### config.mk
export PLATFORM = ihp-sg13g2
export DESIGN_NAME = pc_unit
export DESIGN_NICKNAME = d
export VERILOG_FILES = /design/src/rtl/pc_pkg.sv /design/src/rtl/pc_ras.sv /design/src/rtl/pc_unit.sv
export SDC_FILE = /design/constraint.sdc
export NUM_CORES = 1
export LEC_CHECK = 0
export ABC_AREA = 1
export BUFFER_PORTS_ARGS = -buffer_cell sg13g2_buf_2
export CORE_MARGIN = 35
export CORE_UTILIZATION = 35
export DETAILED_ROUTE_END_ITERATION = 6
export PLACE_DENSITY = 0.77
export RECOVER_POWER = 50
export SLEW_MARGIN = 20
export SYNTH_ARGS = -nofsm -noshare
export SYNTH_HDL_FRONTEND = slang
export SYNTH_SLANG_ARGS = --single-unit
### constraint.sdc
create_clock -name clk -period 2.9 [get_ports clk]
set_clock_uncertainty 0.05 [all_clocks]
set_input_delay 0 -clock clk [delete_from_list [all_inputs] [get_ports clk]]
set_output_delay 0 -clock clk [all_outputs]
set_load 0.005 [all_outputs]
### src/rtl/pc_pkg.sv
// rtl/pc_pkg.sv - shared types, constants and helpers for the fetch program counter
//
// Purpose : state encoding for the pc_unit FSM, instruction length and the
//           4-byte alignment check used on every redirect target.
// Contents: pc_state_e, ILEN_BYTES, is_aligned4()

package pc_pkg;

  typedef enum logic [1:0] {
    BOOT = 2'd0,
    RUN  = 2'd1,
    HALT = 2'd2
  } pc_state_e;

  localparam int ILEN_BYTES = 4;

  // Only the two low address bits decide 4-byte alignment, so the helper
  // takes just those and stays independent of XLEN.
  function automatic logic is_aligned4(input logic [1:0] lsb);
    return (lsb == 2'b00);
  endfunction

endpackage

### src/rtl/pc_ras.sv
// rtl/pc_ras.sv - circular return-address stack for call/return prediction
//
// Purpose : RAS_DEPTH-entry circular stack. A push when full overwrites the
//           oldest entry; a pop on empty is ignored; push+pop together
//           replaces the top entry. All updates are qualified by en_i.
// Ports   : clk, rst (sync, active-low)
//           en_i     - update enable (fetch address valid this cycle)
//           clear_i  - drop all entries (trap)
//           push_i   - push data_i
//           pop_i    - pop the top entry
//           data_i   - return address to push
//           top_o    - current top entry, 0 when empty
//           empty_o  - stack holds no entries

module pc_ras #(
  parameter int XLEN      = 32,
  parameter int RAS_DEPTH = 4
) (
  input  logic            clk,
  input  logic            rst,
  input  logic            en_i,
  input  logic            clear_i,
  input  logic            push_i,
  input  logic            pop_i,
  input  logic [XLEN-1:0] data_i,
  output logic [XLEN-1:0] top_o,
  output logic            empty_o
);

  localparam int PW = $clog2(RAS_DEPTH);
  localparam int CW = $clog2(RAS_DEPTH + 1);

  logic [XLEN-1:0] mem_q [RAS_DEPTH];
  logic [PW-1:0]   ptr_q, ptr_d;
  logic [CW-1:0]   cnt_q, cnt_d;
  logic            we;
  logic [PW-1:0]   waddr;

  always_comb begin
    ptr_d = ptr_q;
    cnt_d = cnt_q;
    we    = 1'b0;
    waddr = ptr_q;
    if (en_i) begin
      if (clear_i) begin
        ptr_d = '0;
        cnt_d = '0;
      end else if (push_i && pop_i && (cnt_q != '0)) begin
        // Return and call in one fetch: swap the top, depth unchanged.
        we    = 1'b1;
        waddr = ptr_q;
      end else if (push_i) begin
        // Pointer wraps naturally; when full this lands on the oldest entry.
        ptr_d = ptr_q + PW'(1);
        we    = 1'b1;
        waddr = ptr_q + PW'(1);
        if (cnt_q != CW'(RAS_DEPTH)) begin
          cnt_d = cnt_q + CW'(1);
        end
      end else if (pop_i && (cnt_q != '0)) begin
        ptr_d = ptr_q - PW'(1);
        cnt_d = cnt_q - CW'(1);
      end
    end
  end

  always_ff @(posedge clk) begin
    if (!rst) begin
      ptr_q <= '0;
      cnt_q <= '0;
    end else begin
      ptr_q <= ptr_d;
      cnt_q <= cnt_d;
    end
  end

  // Entries are don't-care while the count excludes them, so no reset.
  always_ff @(posedge clk) begin
    if (we) begin
      mem_q[waddr] <= data_i;
    end
  end

  assign empty_o = (cnt_q == '0);
  assign top_o   = empty_o ? '0 : mem_q[ptr_q];

endmodule

### src/rtl/pc_unit.sv
// rtl/pc_unit.sv - fetch-stage program counter with redirect arbitration
//
// Purpose : owns the fetch address register; selects the next PC from
//           trap, jalr, branch, halt, stall and sequential increment;
//           rejects misaligned redirects to TRAP_VECTOR with a one-cycle
//           misalign_err pulse. Optional RAS enabled by macro PC_RAS_EN.
// Ports   : clk, rst (sync, active-low)
//           stall, br_taken/br_target, jalr/jalr_target, trap,
//           halt_req, resume, ras_push, ras_pop         - inputs
//           pc, pc_plus4, fetch_valid, misalign_err,
//           ras_top, ras_empty                          - outputs

module pc_unit
  import pc_pkg::*;
#(
  parameter int              XLEN         = 32,
  parameter logic [XLEN-1:0] RESET_VECTOR = '0,
  parameter logic [XLEN-1:0] TRAP_VECTOR  = 'h100,
  parameter int              RAS_DEPTH    = 4
) (
  input  logic            clk,
  input  logic            rst,
  input  logic            stall,
  input  logic            br_taken,
  input  logic [XLEN-1:0] br_target,
  input  logic            jalr,
  input  logic [XLEN-1:0] jalr_target,
  input  logic            trap,
  input  logic            halt_req,
  input  logic            resume,
  input  logic            ras_push,
  input  logic            ras_pop,
  output logic [XLEN-1:0] pc,
  output logic [XLEN-1:0] pc_plus4,
  output logic            fetch_valid,
  output logic            misalign_err,
  output logic [XLEN-1:0] ras_top,
  output logic            ras_empty
);

  pc_state_e       state_q, state_d;
  logic [XLEN-1:0] pc_q, pc_d;
  logic            fv_q, fv_d;
  logic            mis_q, mis_d;
  logic [XLEN-1:0] jalr_eff;
  logic [XLEN-1:0] pc_inc;

  assign pc_inc   = pc_q + XLEN'(ILEN_BYTES);
  assign jalr_eff = {jalr_target[XLEN-1:1], 1'b0};

  always_comb begin
    state_d = state_q;
    pc_d    = pc_q;
    fv_d    = fv_q;
    mis_d   = 1'b0;
    case (state_q)
      BOOT: begin
        state_d = RUN;
        fv_d    = 1'b1;
      end
      RUN: begin
        if (trap) begin
          pc_d = TRAP_VECTOR;
        end else if (jalr) begin
          if (!is_aligned4(jalr_eff[1:0])) begin
            pc_d  = TRAP_VECTOR;
            mis_d = 1'b1;
          end else begin
            pc_d = jalr_eff;
          end
        end else if (br_taken) begin
          if (!is_aligned4(br_target[1:0])) begin
            pc_d  = TRAP_VECTOR;
            mis_d = 1'b1;
          end else begin
            pc_d = br_target;
          end
        end else if (halt_req) begin
          state_d = HALT;
          fv_d    = 1'b0;
        end else if (!stall) begin
          pc_d = pc_inc;
        end
      end
      HALT: begin
        if (trap) begin
          pc_d    = TRAP_VECTOR;
          state_d = RUN;
          fv_d    = 1'b1;
        end else if (resume) begin
          state_d = RUN;
          fv_d    = 1'b1;
        end
      end
      default: begin
        state_d = BOOT;
        fv_d    = 1'b0;
      end
    endcase
  end

  always_ff @(posedge clk) begin
    if (!rst) begin
      state_q <= BOOT;
      pc_q    <= RESET_VECTOR;
      fv_q    <= 1'b0;
      mis_q   <= 1'b0;
    end else begin
      state_q <= state_d;
      pc_q    <= pc_d;
      fv_q    <= fv_d;
      mis_q   <= mis_d;
    end
  end

  assign pc           = pc_q;
  assign pc_plus4     = pc_inc;
  assign fetch_valid  = fv_q;
  assign misalign_err = mis_q;

`ifdef PC_RAS_EN
  pc_ras #(
    .XLEN      (XLEN),
    .RAS_DEPTH (RAS_DEPTH)
  ) u_ras (
    .clk     (clk),
    .rst     (rst),
    .en_i    (fv_q),
    .clear_i (trap),
    .push_i  (ras_push),
    .pop_i   (ras_pop),
    .data_i  (pc_inc),
    .top_o   (ras_top),
    .empty_o (ras_empty)
  );
`else
  localparam int unused_ras_depth = RAS_DEPTH;
  logic unused_ras;
  assign unused_ras = ras_push ^ ras_pop;
  assign ras_top    = '0;
  assign ras_empty  = 1'b1;
`endif

endmodule

# Word level (Yosys, flattened, before mapping)
# Index checks and enable logic that the tools add are counted.
# totals
wordCells	51
regBits	36
input_bits	74
# classes
reduce_logical	7
muxes	27
n_eq_ne	10
n_addsub	1
n_bitwise	2
# op_table
cell	count
32-bit 2-to-1 mux	8
32-bit case mux with 2 select lines	1
32-bit by 3-bit adder with 32-bit output, second input constant	1
2-bit 2-to-1 mux	6
1-bit 2-to-1 mux	10
2-bit inequality test, second input constant	5
5-bit inequality test, second input constant	2
2-bit logical NOT	3
2-bit case mux with 3 select lines	1
5-bit AND reduction	1
4-bit AND reduction	1
3-bit inequality test, second input constant	1
1-bit case mux with 3 select lines	1
3-bit OR reduction	1
2-bit by 1-bit equality test with 1-bit output, second input constant	1
2-bit equality test, second input constant	1
1-bit inverter	2
2-bit nonzero test	1

# Longest topological paths before layout
# Gate-level depths: netlist of run 1.
# depth
depth_word	7
mapped_depth	16
ltp_nobuf	16

# Worst setup path after synthesis of run 1
# Ideal clock, no wire load.
# synth_path
kind	register to register
from	register pc_q[2] (netlist: pc[2])
to	register pc_q[31] (netlist: pc[31])
setup_slack_ps	629
required_time_ps	2724
period_less_slack_ps	2271
setup_ps	126
stages_incl_launch_ff	16
arrival_time_ps	2095
path_cell_list	dfrbpq_1 nand3_1 nor3_2 nand4_1 nor3_2 nand4_1 nor3_2 nand4_1 nor3_2 nand4_1 nor3_2 nand3_1 nand2_1 nand2_2 nand2_2 a21oi_2
# synth_between
elab_chain_cells	7
# synth_rtl
item	line_no	text
start, declared	pc_unit.sv:42	logic [XLEN-1:0] pc_q, pc_d;
start signal, assigned	pc_unit.sv:110	pc_q <= pc_d;
32-bit by 3-bit adder with 32-bit output	pc_unit.sv:48	assign pc_inc = pc_q + XLEN'(ILEN_BYTES);
net pc_plus4[31]	pc_unit.sv:34	output logic [XLEN-1:0] pc_plus4,
32-bit 2-to-1 mux	pc_unit.sv:81	end else if (!stall) begin
32-bit 2-to-1 mux	pc_unit.sv:78	end else if (halt_req) begin
32-bit 2-to-1 mux	pc_unit.sv:71	end else if (br_taken) begin
32-bit 2-to-1 mux	pc_unit.sv:64	end else if (jalr) begin
32-bit 2-to-1 mux	pc_unit.sv:62	if (trap) begin
32-bit case mux with 2 select lines	pc_unit.sv:56	case (state_q)
# The timed path passes the listed nets, and every way through them passes these cells. The select of a mux whose other input is x is not followed.
# A chain may end at the register's enable or synchronous reset.

# Worst setup path in the final report of run 1
# layout_path
from	register pc_q[3] (netlist: pc[3])
to	output port pc_plus4[31]
# layout_between
elab_chain_cells	1
# layout_rtl
item	line_no
32-bit by 3-bit adder with 32-bit output	pc_unit.sv:48
end, declared	pc_unit.sv:34
# Every way passes these cells.

==> results.py, run 1 <==
metrics = {
    "pwr": {
        "peakVddDrop_v": 0.002171,
        "p_leak_uw": 0.3988,
        "p_per_area_nw_per_um2": 157.0,
    },
    "logic_synthesis": {
        "syn_inst": 395,
        "synth-simple-area-share_pct": 31.98,
        "synth.avg_cell_area_um2": 11.82,
        "synth_top_cell_area_share_pct": 34.62,
        "synth_compound_area_share_pct": 13.78,
        "synth_warnings": 1,
        "yosys-top-cells-count": "115 x nand2_1, 50 x buf_1, 39 x inv_1",
        "synthTopCellsByArea": "dfrbpq_1 35%, nand2_1 18%, buf_1 7.8%",
        "synth_flop_cell": "dfrbpq_1",
        "synthMuxAreaShare_pct": 0,
        "synth_comb_area_leader": "simple AND/OR/NAND/NOR gates",
        "ys_seq_area_share_pct": 34.62,
        "synthesis.area_um2": 4670,
        "synth.largest_area_cell": "dfrbpq_1",
        "yosysMostFrequentCell": "nand2_1",
        "synth-seq-cells": 33,
        "synth.distinct_cells": 28,
        "synth_xor_area_share_pct": 6.217,
    },
    "global_routing": {
        "grt_max_degree": 9,
        "grt_usage_pct": 6.284,
        "antenna_found_initial": 0,
        "grt_pass1_vias": 2929,
        "grt_overflow": 0,
        "grt_pass1_wl_um": 23230,
    },
    "worst_setup_path": {
        "worstPathMaxFanout": 5,
        "worstSetupEndpointType": "output port",
        "crit_type": "flop to output port",
        "cp.arrival_ps": 2680,
        "r2r_slack_ps": 240,
        "critical_path.startpoint_type": "flop",
        "worstPathRequired_ps": 2850,
    },
    "clock_network": {
        "insertion_delay_ps": 220,
        "ctsHtreeMaxLevel": 3,
        "clockRootBuffer": "buf_4",
        "path_clk_slew_ps": 40,
        "cts_buffers": 9,
        "clk_path_buf_depth": 2,
        "clock-sinks": 33,
        "cts_tree": "done",
    },
    "route": {
        "drtIter0Drc": 159,
        "drt-wirelength-per-cell_um": 28.00,
        "vias": 3033,
        "routed_via_density": 5.005,
        "ant_nets": 0,
        "dr.pass1.iters": 4,
        "drt-total-wl_um": 16970,
        "top_layer": "Metal4",
        "route.metal4.wl_um": 445,
        "metal2_length_um": 8853,
        "drc": 0,
        "dr_wl_metal3_um": 7667,
    },
    "run_status": {
        "status": "finished, final reports clean",
    },
    "floorplanning": {
        "nWellTaps": 0,
        "dieArea_um2": 34420,
        "ios": 173,
        "start_util_pct": 36.98,
        "rows": 29,
        "die_y_um": 185.5,
        "coreArea_um2": 12630,
        "die-width_um": 185.5,
    },
    "sta": {
        "setup_viol": 0,
        "finalSetupTns_ps": 0,
        "post-route-min-period_ps": 2734,
        "slew_viol_final": 0,
        "setup_slack_ps": 166.4,
        "worst_pin_slew_ps": 325.1,
        "period_share_pct": 94.26,
        "hold_violations": 0,
        "max_freq_ghz": 0.3658,
        "maxSlewHeadroom_pct": 87.03,
        "drv_fanout": 0,
    },
    "place": {
        "gp_congestion": 0.5875,
        "dpl_cell_area_um2": 6129,
        "numPortBuffers": 132,
        "pre_cts_ws_ps": 167.6,
        "dp_hpwl_um": 14680,
    },
    "flow_run": {
        "max_cap_violations": 0,
    },
    "min_path": {
        "hp-class": "input pin to flop",
    },
    "finish": {
        "final_nets": 675,
        "final_core_util_pct": 51.31,
        "drive_gt1_share_pct": 19.97,
        "num_antenna_cells": 0,
        "area_growth_pct": 38.73,
        "postLayoutCellArea_um2": 6479,
    },
}
[routing by layer]
| layer | up-vias | global-route usage [%] |
|---|---|---|
| Metal5 | - | 0 |
| Metal1 | 1623 | - |
| Metal2 | 1331 | 15.35 |
| Metal4 | 0 | 0.03846 |
| Metal3 | 79 | 10.27 |
[per-stage QoR]
step / power (uW) / std cells / hold slack [ps]
final: 1017 / 606 / 23.68
after global routing: 1065 / 606 / 13.38
after global placement: 770.6 / 565 / 107.8
after CTS: 1020 / 586 / 8.972
after floorplan: 713.4 / 463 / 10.73
after detailed placement: 774.4 / 565 / 116.9
[worst max-delay path, cell delays in order (launching register included)]
cell and delay (ps):
dfrbpq_1 230, nand3_1 140, nor3_2 150, nand4_1 200
nor3_2 180, nand4_1 230, nor3_2 180, nand4_1 220
nor3_2 150, nand4_1 210, nor3_2 170, buf_1 110
nand4_1 110, nand2_2 80, buf_2 90
[what timing repair did]
action / 4_1_cts / 5_1_grt
gates resized for setup: 0 / 3
setup buffers: 0 / 20
hold endpoints to repair: 8 / 0
hold buffers: 5 / 0
endpoints found under the setup margin: 0 / 10
[placed cells by master, fill, tap and decap left out, types with 22 or more instances in the layout]
cell type  count
inv_1         46
tielo         36
a21oi_1       30
buf_1         76
nor2_1        22
buf_2         98
tiehi         34
dfrbpq_1      32
a22oi_1       23
nand2_1      115
[where the power goes]
group | internal, uW | switching (uW) | total (uW)
Combinational | 55.8 | 81.3 | 137
Sequential | 628 | 7.98 | 636
Clock | 121 | 123 | 244
Total | 804 | 212 | 1020
[area by class of cell]
type	count	area (um^2)
Fill cell	822	6149
Clock buffer	9	130.6
Sequential cell	33	1618
Timing Repair Buffer	179	1522
Multi-Input combinational cell	268	2442
Clock inverter	7	38.10
Tie cell	70	508.0
Inverter	40	219.5
[final timing paths]
path | startpoint | end | depth (start not counted)
setup / recovery | pc[3] | pc_plus4[31] | 14
hold / removal | br_target[9] | pc[9] | 5
setup reg to reg | pc[3] | pc[31] | 15
hold reg to reg | pc[13] | pc[13] | 2
[registers in the layout (all words and copies together) (netlist names)]
register and cells:
misalign_err 1, pc 30, state_q 2
[kinds of logic after synthesis]
| family | count (synthesis) |
|---|---|
| simple gates | 184 |
| buf+inv | 92 |
| compound gates | 64 |
| flops | 33 |
| xor+xnor | 20 |
| other cells | 2 |
No activity file was read; power rests on OpenSTA's default activity.
==> run 2: changes to the inputs <==
--- a/config.mk
+++ b/config.mk
@@ -5,12 +5,11 @@
 export SDC_FILE = /design/constraint.sdc
 export NUM_CORES = 1
 export LEC_CHECK = 0
-export ABC_AREA = 1
 export BUFFER_PORTS_ARGS = -buffer_cell sg13g2_buf_2
 export CORE_MARGIN = 35
 export CORE_UTILIZATION = 35
 export DETAILED_ROUTE_END_ITERATION = 6
-export PLACE_DENSITY = 0.77
+export PLACE_DENSITY = 0.74
 export RECOVER_POWER = 50
 export SLEW_MARGIN = 20
 export SYNTH_ARGS = -nofsm -noshare
==> run 2 against run 1 <==
  * Worst setup slack better by 830 ps
  * Sequential power about the same
  * Area after synthesis up 19%
  * Count of clock-buffer cells in the layout unchanged
  * Combinational power up 5%
  * Critical path depth down 8
  * Die area up 12%
  * Utilization down 4.6 points
  * Clock power about the same
  * Fmax up 44%
  * Highest routed layer unchanged
  * Synthesized cell count up 8.1%
  * Sequential share of layout area down 2.2 points
==> results.py, run 2 <==
metrics = {
    "run_status": {
        "status": "finished, final reports clean",
    },
    "worst_setup_path": {
        "crit_path_top_delay_cell": "nand3_1",
        "crit_chain": "nand3_1, nor3_2, nand4_1, nor2_1, xnor2_1, buf_2",
        "worstPathMaxFanout": 8,
        "worstPathRequired_ps": 2850,
        "cp.arrival_ps": 1850,
        "slowest_delay_ps": 400,
        "critical_path.startpoint_type": "flop",
        "crit_buf_inv": 1,
        "crit_type": "flop to output port",
        "worstSetupEndpointType": "output port",
        "critPathTopFamily": "simple AND/OR/NAND/NOR gates",
    },
    "flow_run": {
        "max_cap_violations": 0,
    },
    "global_routing": {
        "grt_max_degree": 9,
        "grt_usage_pct": 6.514,
        "grt_overflow": 0,
        "antenna_found_initial": 0,
        "grt_pass1_wl_um": 27470,
        "grt_pass1_vias": 3581,
    },
    "sta": {
        "max_freq_ghz": 0.5260,
        "drv_fanout": 0,
        "hold_violations": 0,
        "maxSlewHeadroom_pct": 78.33,
        "finalSetupTns_ps": 0,
        "worst_pin_slew_ps": 543.2,
        "rsz0062_at_grt": "no",
        "slew_viol_final": 0,
        "setup_viol": 0,
        "post-route-min-period_ps": 1901,
        "setup_slack_ps": 998.7,
        "period_share_pct": 65.56,
    },
    "logic_synthesis": {
        "syn_inst": 427,
        "synth-seq-cells": 33,
        "ys_seq_area_share_pct": 29.03,
        "synth.largest_area_cell": "dfrbpq_1",
        "yosys-top-cells-count": "52 x buf_1, 33 x dfrbpq_1, 32 x nand2_1",
        "synth_top_cell_area_share_pct": 29.03,
        "synth_flop_cell": "dfrbpq_1",
        "synth.distinct_cells": 37,
        "synth_warnings": 1,
        "yosysMostFrequentCell": "buf_1",
        "synthesis.area_um2": 5570,
        "synthTopCellsByArea": "dfrbpq_1 29%, buf_1 6.8%, xnor2_1 6.3%",
        "synth.avg_cell_area_um2": 13.04,
    },
    "finish": {
        "nFillCells": 979,
        "layout_commonest_cell": "buf_2",
        "final_core_util_pct": 46.70,
        "drive_gt1_share_pct": 17.57,
        "num_antenna_cells": 0,
        "largest_register_ffs": 30,
        "area_growth_pct": 27.52,
        "stdcell_count": 609,
        "final_nets": 678,
        "final_cell_mix": "91 x buf_2, 69 x buf_1, 36 x tielo",
    },
    "route": {
        "drt-wirelength-per-cell_um": 31.77,
        "drc": 0,
        "routed_via_density": 5.655,
        "vias": 3444,
        "drt-total-wl_um": 19350,
        "drtIter0Drc": 173,
        "route.metal4.wl_um": 367,
        "dr.pass1.iters": 4,
        "ant_nets": 0,
        "metal2_length_um": 9566,
        "dr_wl_metal3_um": 9414,
    },
    "clock_network": {
        "cts_tree": "done",
        "insertion_delay_ps": 230,
        "post_cts_resized": 0,
        "ctsHtreeMaxLevel": 3,
        "clock-sinks": 33,
        "cts_buffers": 9,
        "clockRootBuffer": "buf_4",
        "cts_setup_buffers": 0,
        "path_clk_slew_ps": 40,
        "holdBufCountCts": 16,
        "clk_path_buf_depth": 2,
    },
    "floorplanning": {
        "rows": 32,
        "start_util_pct": 36.62,
        "coreArea_um2": 15210,
        "ios": 173,
        "dieArea_um2": 38480,
        "die_y_um": 196.2,
        "die-width_um": 196.2,
        "nWellTaps": 0,
    },
    "place": {
        "numPortBuffers": 132,
        "dp_hpwl_um": 16470,
        "dp_cells": 577,
        "pre_cts_ws_ps": 1137,
        "gp_congestion": 0.6167,
    },
    "min_path": {
        "hp-class": "input pin to flop",
    },
    "pwr": {
        "p_per_area_nw_per_um2": 144.2,
        "p_leak_uw": 0.5313,
        "peakVddDrop_v": 0.002947,
    },
}
run 2: cell count changes in the layout (fill, tap and decap cells not counted), moves of 10 or more:
cell,previous run,this run
and2_1,2,17
dlygate4sd3_1,5,16
nand2b_1,2,18
nand2_1,115,32
o21ai_1,7,18
nand3_1,15,27
a221oi_1,3,14
a21o_1,0,11
inv_1,46,23
nand4_1,9,23
nor2_1,22,12
run 2: logic make-up after synthesis:
logic type	after synthesis	share of synthesized area, %
multiplexers	2	0.6516
buffers and inverters	94	14.27
XOR/XNOR	29	7.558
AO/OA/AOI/OAI	90	17.61
AND/OR/NAND/NOR	177	30.62
other	2	0.2606
flip-flops	33	29.03
run 2: worst paths after layout:
path	to	cells past startpoint	from	slack (ps)
max	pc_plus4[31]	6	pc[12]	1000
min	pc[16]	3	br_target[16]	1
max reg2reg	pc[31]	5	pc[12]	1080
min reg2reg	pc[5]	2	pc[5]	320
run 2: final cells by class:
class | instances | area, um^2 | area share (%)
clock buffers | 9 | 130.6 | 1.839
clock inverters | 7 | 38.10 | 0.5364
inverters | 16 | 87.09 | 1.226
multi-input cells | 298 | 3135 | 44.14
flip-flops and latches | 33 | 1617 | 22.76
tie cells | 70 | 508.0 | 7.152
repair buffers | 176 | 1588 | 22.35
run 2: routing by layer:
layer   track usage, %  up-vias  share of wire (%)
Metal2           15.26     1591                 49
Metal5               0        -                  0
Metal3           11.16       67                 49
Metal1               -     1786                  -
Metal4               0        0                1.9
run 2: stage by stage:
stage / total power, uW / area [um^2] / hold slack [ps]
global route: 1067 / 7103 / 0.3287
CTS: 1026 / 7187 / 0.6010
detailed placement: 770.2 / 6757 / 147.8
floorplan: 716.2 / 6064 / 57.28
finish: 1025 / 7103 / 1.208
global placement: 766.6 / 6757 / 148.7
run 2: power by group:
part           switching, uW  internal (uW)
sequential              8.49            625
combinational           78.2           65.5
clock                    125            121
run 2: worst min-delay path: stages:
cell and delay (ps):
buf_2 50, a221oi_1 70, a221oi_1 90
==> run 3: changes to the inputs <==
--- a/config.mk
+++ b/config.mk
@@ -5,11 +5,12 @@
 export SDC_FILE = /design/constraint.sdc
 export NUM_CORES = 1
 export LEC_CHECK = 0
+export ABC_AREA = 1
 export BUFFER_PORTS_ARGS = -buffer_cell sg13g2_buf_2
 export CORE_MARGIN = 35
 export CORE_UTILIZATION = 35
 export DETAILED_ROUTE_END_ITERATION = 6
-export PLACE_DENSITY = 0.74
+export PLACE_DENSITY = 0.79
 export RECOVER_POWER = 50
 export SLEW_MARGIN = 20
 export SYNTH_ARGS = -nofsm -noshare
==> constraint.sdc (replaced) <==
create_clock -name clk -period 1.65 [get_ports clk]
set_clock_uncertainty 0.05 [all_clocks]
set_input_delay 0 -clock clk [delete_from_list [all_inputs] [get_ports clk]]
set_output_delay 0 -clock clk [all_outputs]
set_load 0.005 [all_outputs]
==> run 3 against run 2 <==
  * The flow now finishes with violations (negative setup slack)
  * Critical path depth up 10
  * Cell area about the same
  * Worst setup slack worse by 1800 ps
  * Routed wire length is 4.3% lower
  * Sequential share of layout area rose by 0.088 points
==> results.py, run 3 (synthesis results as in run 1) <==
metrics = {
    "route": {
        "route.metal4.wl_um": 474,
        "drt-wirelength-per-cell_um": 27.80,
        "dr_wl_metal3_um": 8302,
        "metal2_length_um": 9736,
        "drt-total-wl_um": 18520,
        "vias": 3370,
        "drc": 0,
        "ant_nets": 0,
        "dr.pass1.iters": 4,
        "drtIter0Drc": 258,
        "routed_via_density": 5.060,
    },
    "worst_setup_path": {
        "r2r-start": "pc[2]",
        "critPathTopFamily": "simple AND/OR/NAND/NOR gates",
        "slowest_delay_ps": 210,
        "cp.arrival_ps": 2380,
        "worstSetupEndpointType": "output port",
        "crit_path_top_delay_cell": "nand4_1",
        "crit_path_frequent_cell": "nor3_2",
        "crit_buf_inv": 3,
        "worstPathMaxFanout": 4,
        "r2r_slack_ps": -710,
        "crit_type": "flop to output port",
        "crit_chain": "nand3_1, nor3_2, nand4_1, buf_2, nor3_2, nand4_1, nor3_2, nand4_1, nor3_2, nand4_1, nor3_2, nand3_1, nand2_1, nand2_2, buf_1, buf_2",
        "setup.worst_path.start": "pc[2]",
        "worstPathRequired_ps": 1600,
        "critical_path.startpoint_type": "flop",
    },
    "clock_network": {
        "path_clk_slew_ps": 40,
        "clk_path_buf_depth": 2,
        "cts_tree": "done",
        "clock-sinks": 33,
        "ctsHtreeMaxLevel": 3,
        "clockRootBuffer": "buf_4",
        "cts_buffers": 9,
        "insertion_delay_ps": 220,
    },
    "floorplanning": {
        "die_y_um": 185.5,
        "start_util_pct": 36.98,
        "rows": 29,
        "ios": 173,
        "dieArea_um2": 34420,
        "coreArea_um2": 12630,
        "die-width_um": 185.5,
        "nWellTaps": 0,
    },
    "finish": {
        "largest_register_ffs": 30,
        "multi_input_area_um2": 2560,
        "drive_gt1_share_pct": 25.98,
        "nFillCells": 778,
        "stdcell_count": 666,
        "seq_area_um2": 1622,
        "num_antenna_cells": 0,
        "final_nets": 735,
        "final_cell_mix": "118 x buf_2, 114 x buf_1, 103 x nand2_1",
        "postLayoutCellArea_um2": 7100,
        "final_core_util_pct": 56.22,
        "layout_commonest_cell": "buf_2",
        "area_growth_pct": 52.02,
    },
    "sta": {
        "post-route-min-period_ps": 2432,
        "setup_slack_ps": -782.4,
        "worst_pin_slew_ps": 253.1,
        "drv_fanout": 0,
        "rsz0062_at_grt": "yes",
        "period_share_pct": 147.4,
        "finalSetupTns_ps": -13310,
        "maxSlewHeadroom_pct": 89.90,
        "setup_viol": 32,
        "max_freq_ghz": 0.4111,
        "slew_viol_final": 0,
        "hold_violations": 0,
    },
    "pwr": {
        "p_leak_uw": 0.3715,
        "seq_power_share_pct": 61.6,
        "p_comb_share_pct": 14.9,
        "p_per_area_nw_per_um2": 254.9,
        "intPower_uw": 1427,
        "switchingPower_uw": 382.4,
        "swShare_pct": 21.13,
        "p_clk_share_pct": 23.5,
        "peakVddDrop_v": 0.006089,
    },
    "global_routing": {
        "grt_max_degree": 9,
        "grt_usage_pct": 6.892,
        "grt_pass1_vias": 3387,
        "antenna_found_initial": 0,
        "grt_pass1_wl_um": 25650,
        "grt_overflow": 0,
    },
    "place": {
        "pre_cts_ws_ps": -591.4,
        "gp_congestion": 0.5794,
        "dp_hpwl_um": 15810,
        "dp_cells": 616,
        "numPortBuffers": 132,
        "dpl_cell_area_um2": 6575,
    },
    "run_status": {
        "status": "finished with violations",
        "violations": "negative setup slack",
    },
    "flow_run": {
        "max_cap_violations": 0,
    },
    "min_path": {
        "worstHoldStart": "br_target[3]",
        "hp-class": "input pin to flop",
    },
}
## run 3: final timing paths
kind / endpoint / depth (start not counted)
setup / recovery: pc_plus4[31] / 16
hold reg to reg: pc[16] / 2
hold / removal: pc[3] / 5
setup reg to reg: pc[31] / 17
## run 3: final cells by class
type                            count  area share, %
Sequential cell                    33          22.85
Tie cell                           70          7.156
Clock buffer                        9          1.840
Inverter                           40          3.143
Multi-Input combinational cell    268          36.06
Clock inverter                      7         0.5367
Timing Repair Buffer              239          28.42
## run 3: tightest hold or removal path: stages
cell and delay (ps):
buf_2 60, nand2_1 40, nand3_1 70, nand2_1 50, a21oi_1 50
## run 3: routing by layer
layer | part of all wire, % | vias to the layer above | GRT usage [%]
Metal1 | - | 1747 | -
Metal2 | 53 | 1510 | 17.03
Metal3 | 45 | 111 | 11.14
Metal4 | 2.6 | 2 | 0
Metal5 | 0.011 | - | 0
## run 3: metrics by stage
step                hold slack, ps  total power, uW
floorplan                    10.73             1255
global placement             105.7             1369
detailed placement           106.9             1377
CTS                          9.946             1807
global route                 22.69             1889
finish                       21.68             1810
## run 3: power by group through the flow
stage | Sequential [uW] | Combinational, uW | Clock, uW
2_1_floorplan | 1130 | 127 | 0
3_3_place_gp | 1130 | 242 | 0
3_5_place_dp | 1130 | 248 | 0
4_1_cts | 1110 | 256 | 437
5_1_grt | 1120 | 302 | 471
6_report | 1120 | 270 | 425
## run 3: repair_timing
| action | 4_1_cts | 5_1_grt |
|---|---|---|
| setup endpoints to repair | 30 | 43 |
| endpoints found under the hold margin | 8 | 0 |
| hold buffers | 5 | 0 |
| gates resized for setup | 2 | 30 |
| pin swaps | 9 | 10 |
| setup buffers | 22 | 29 |
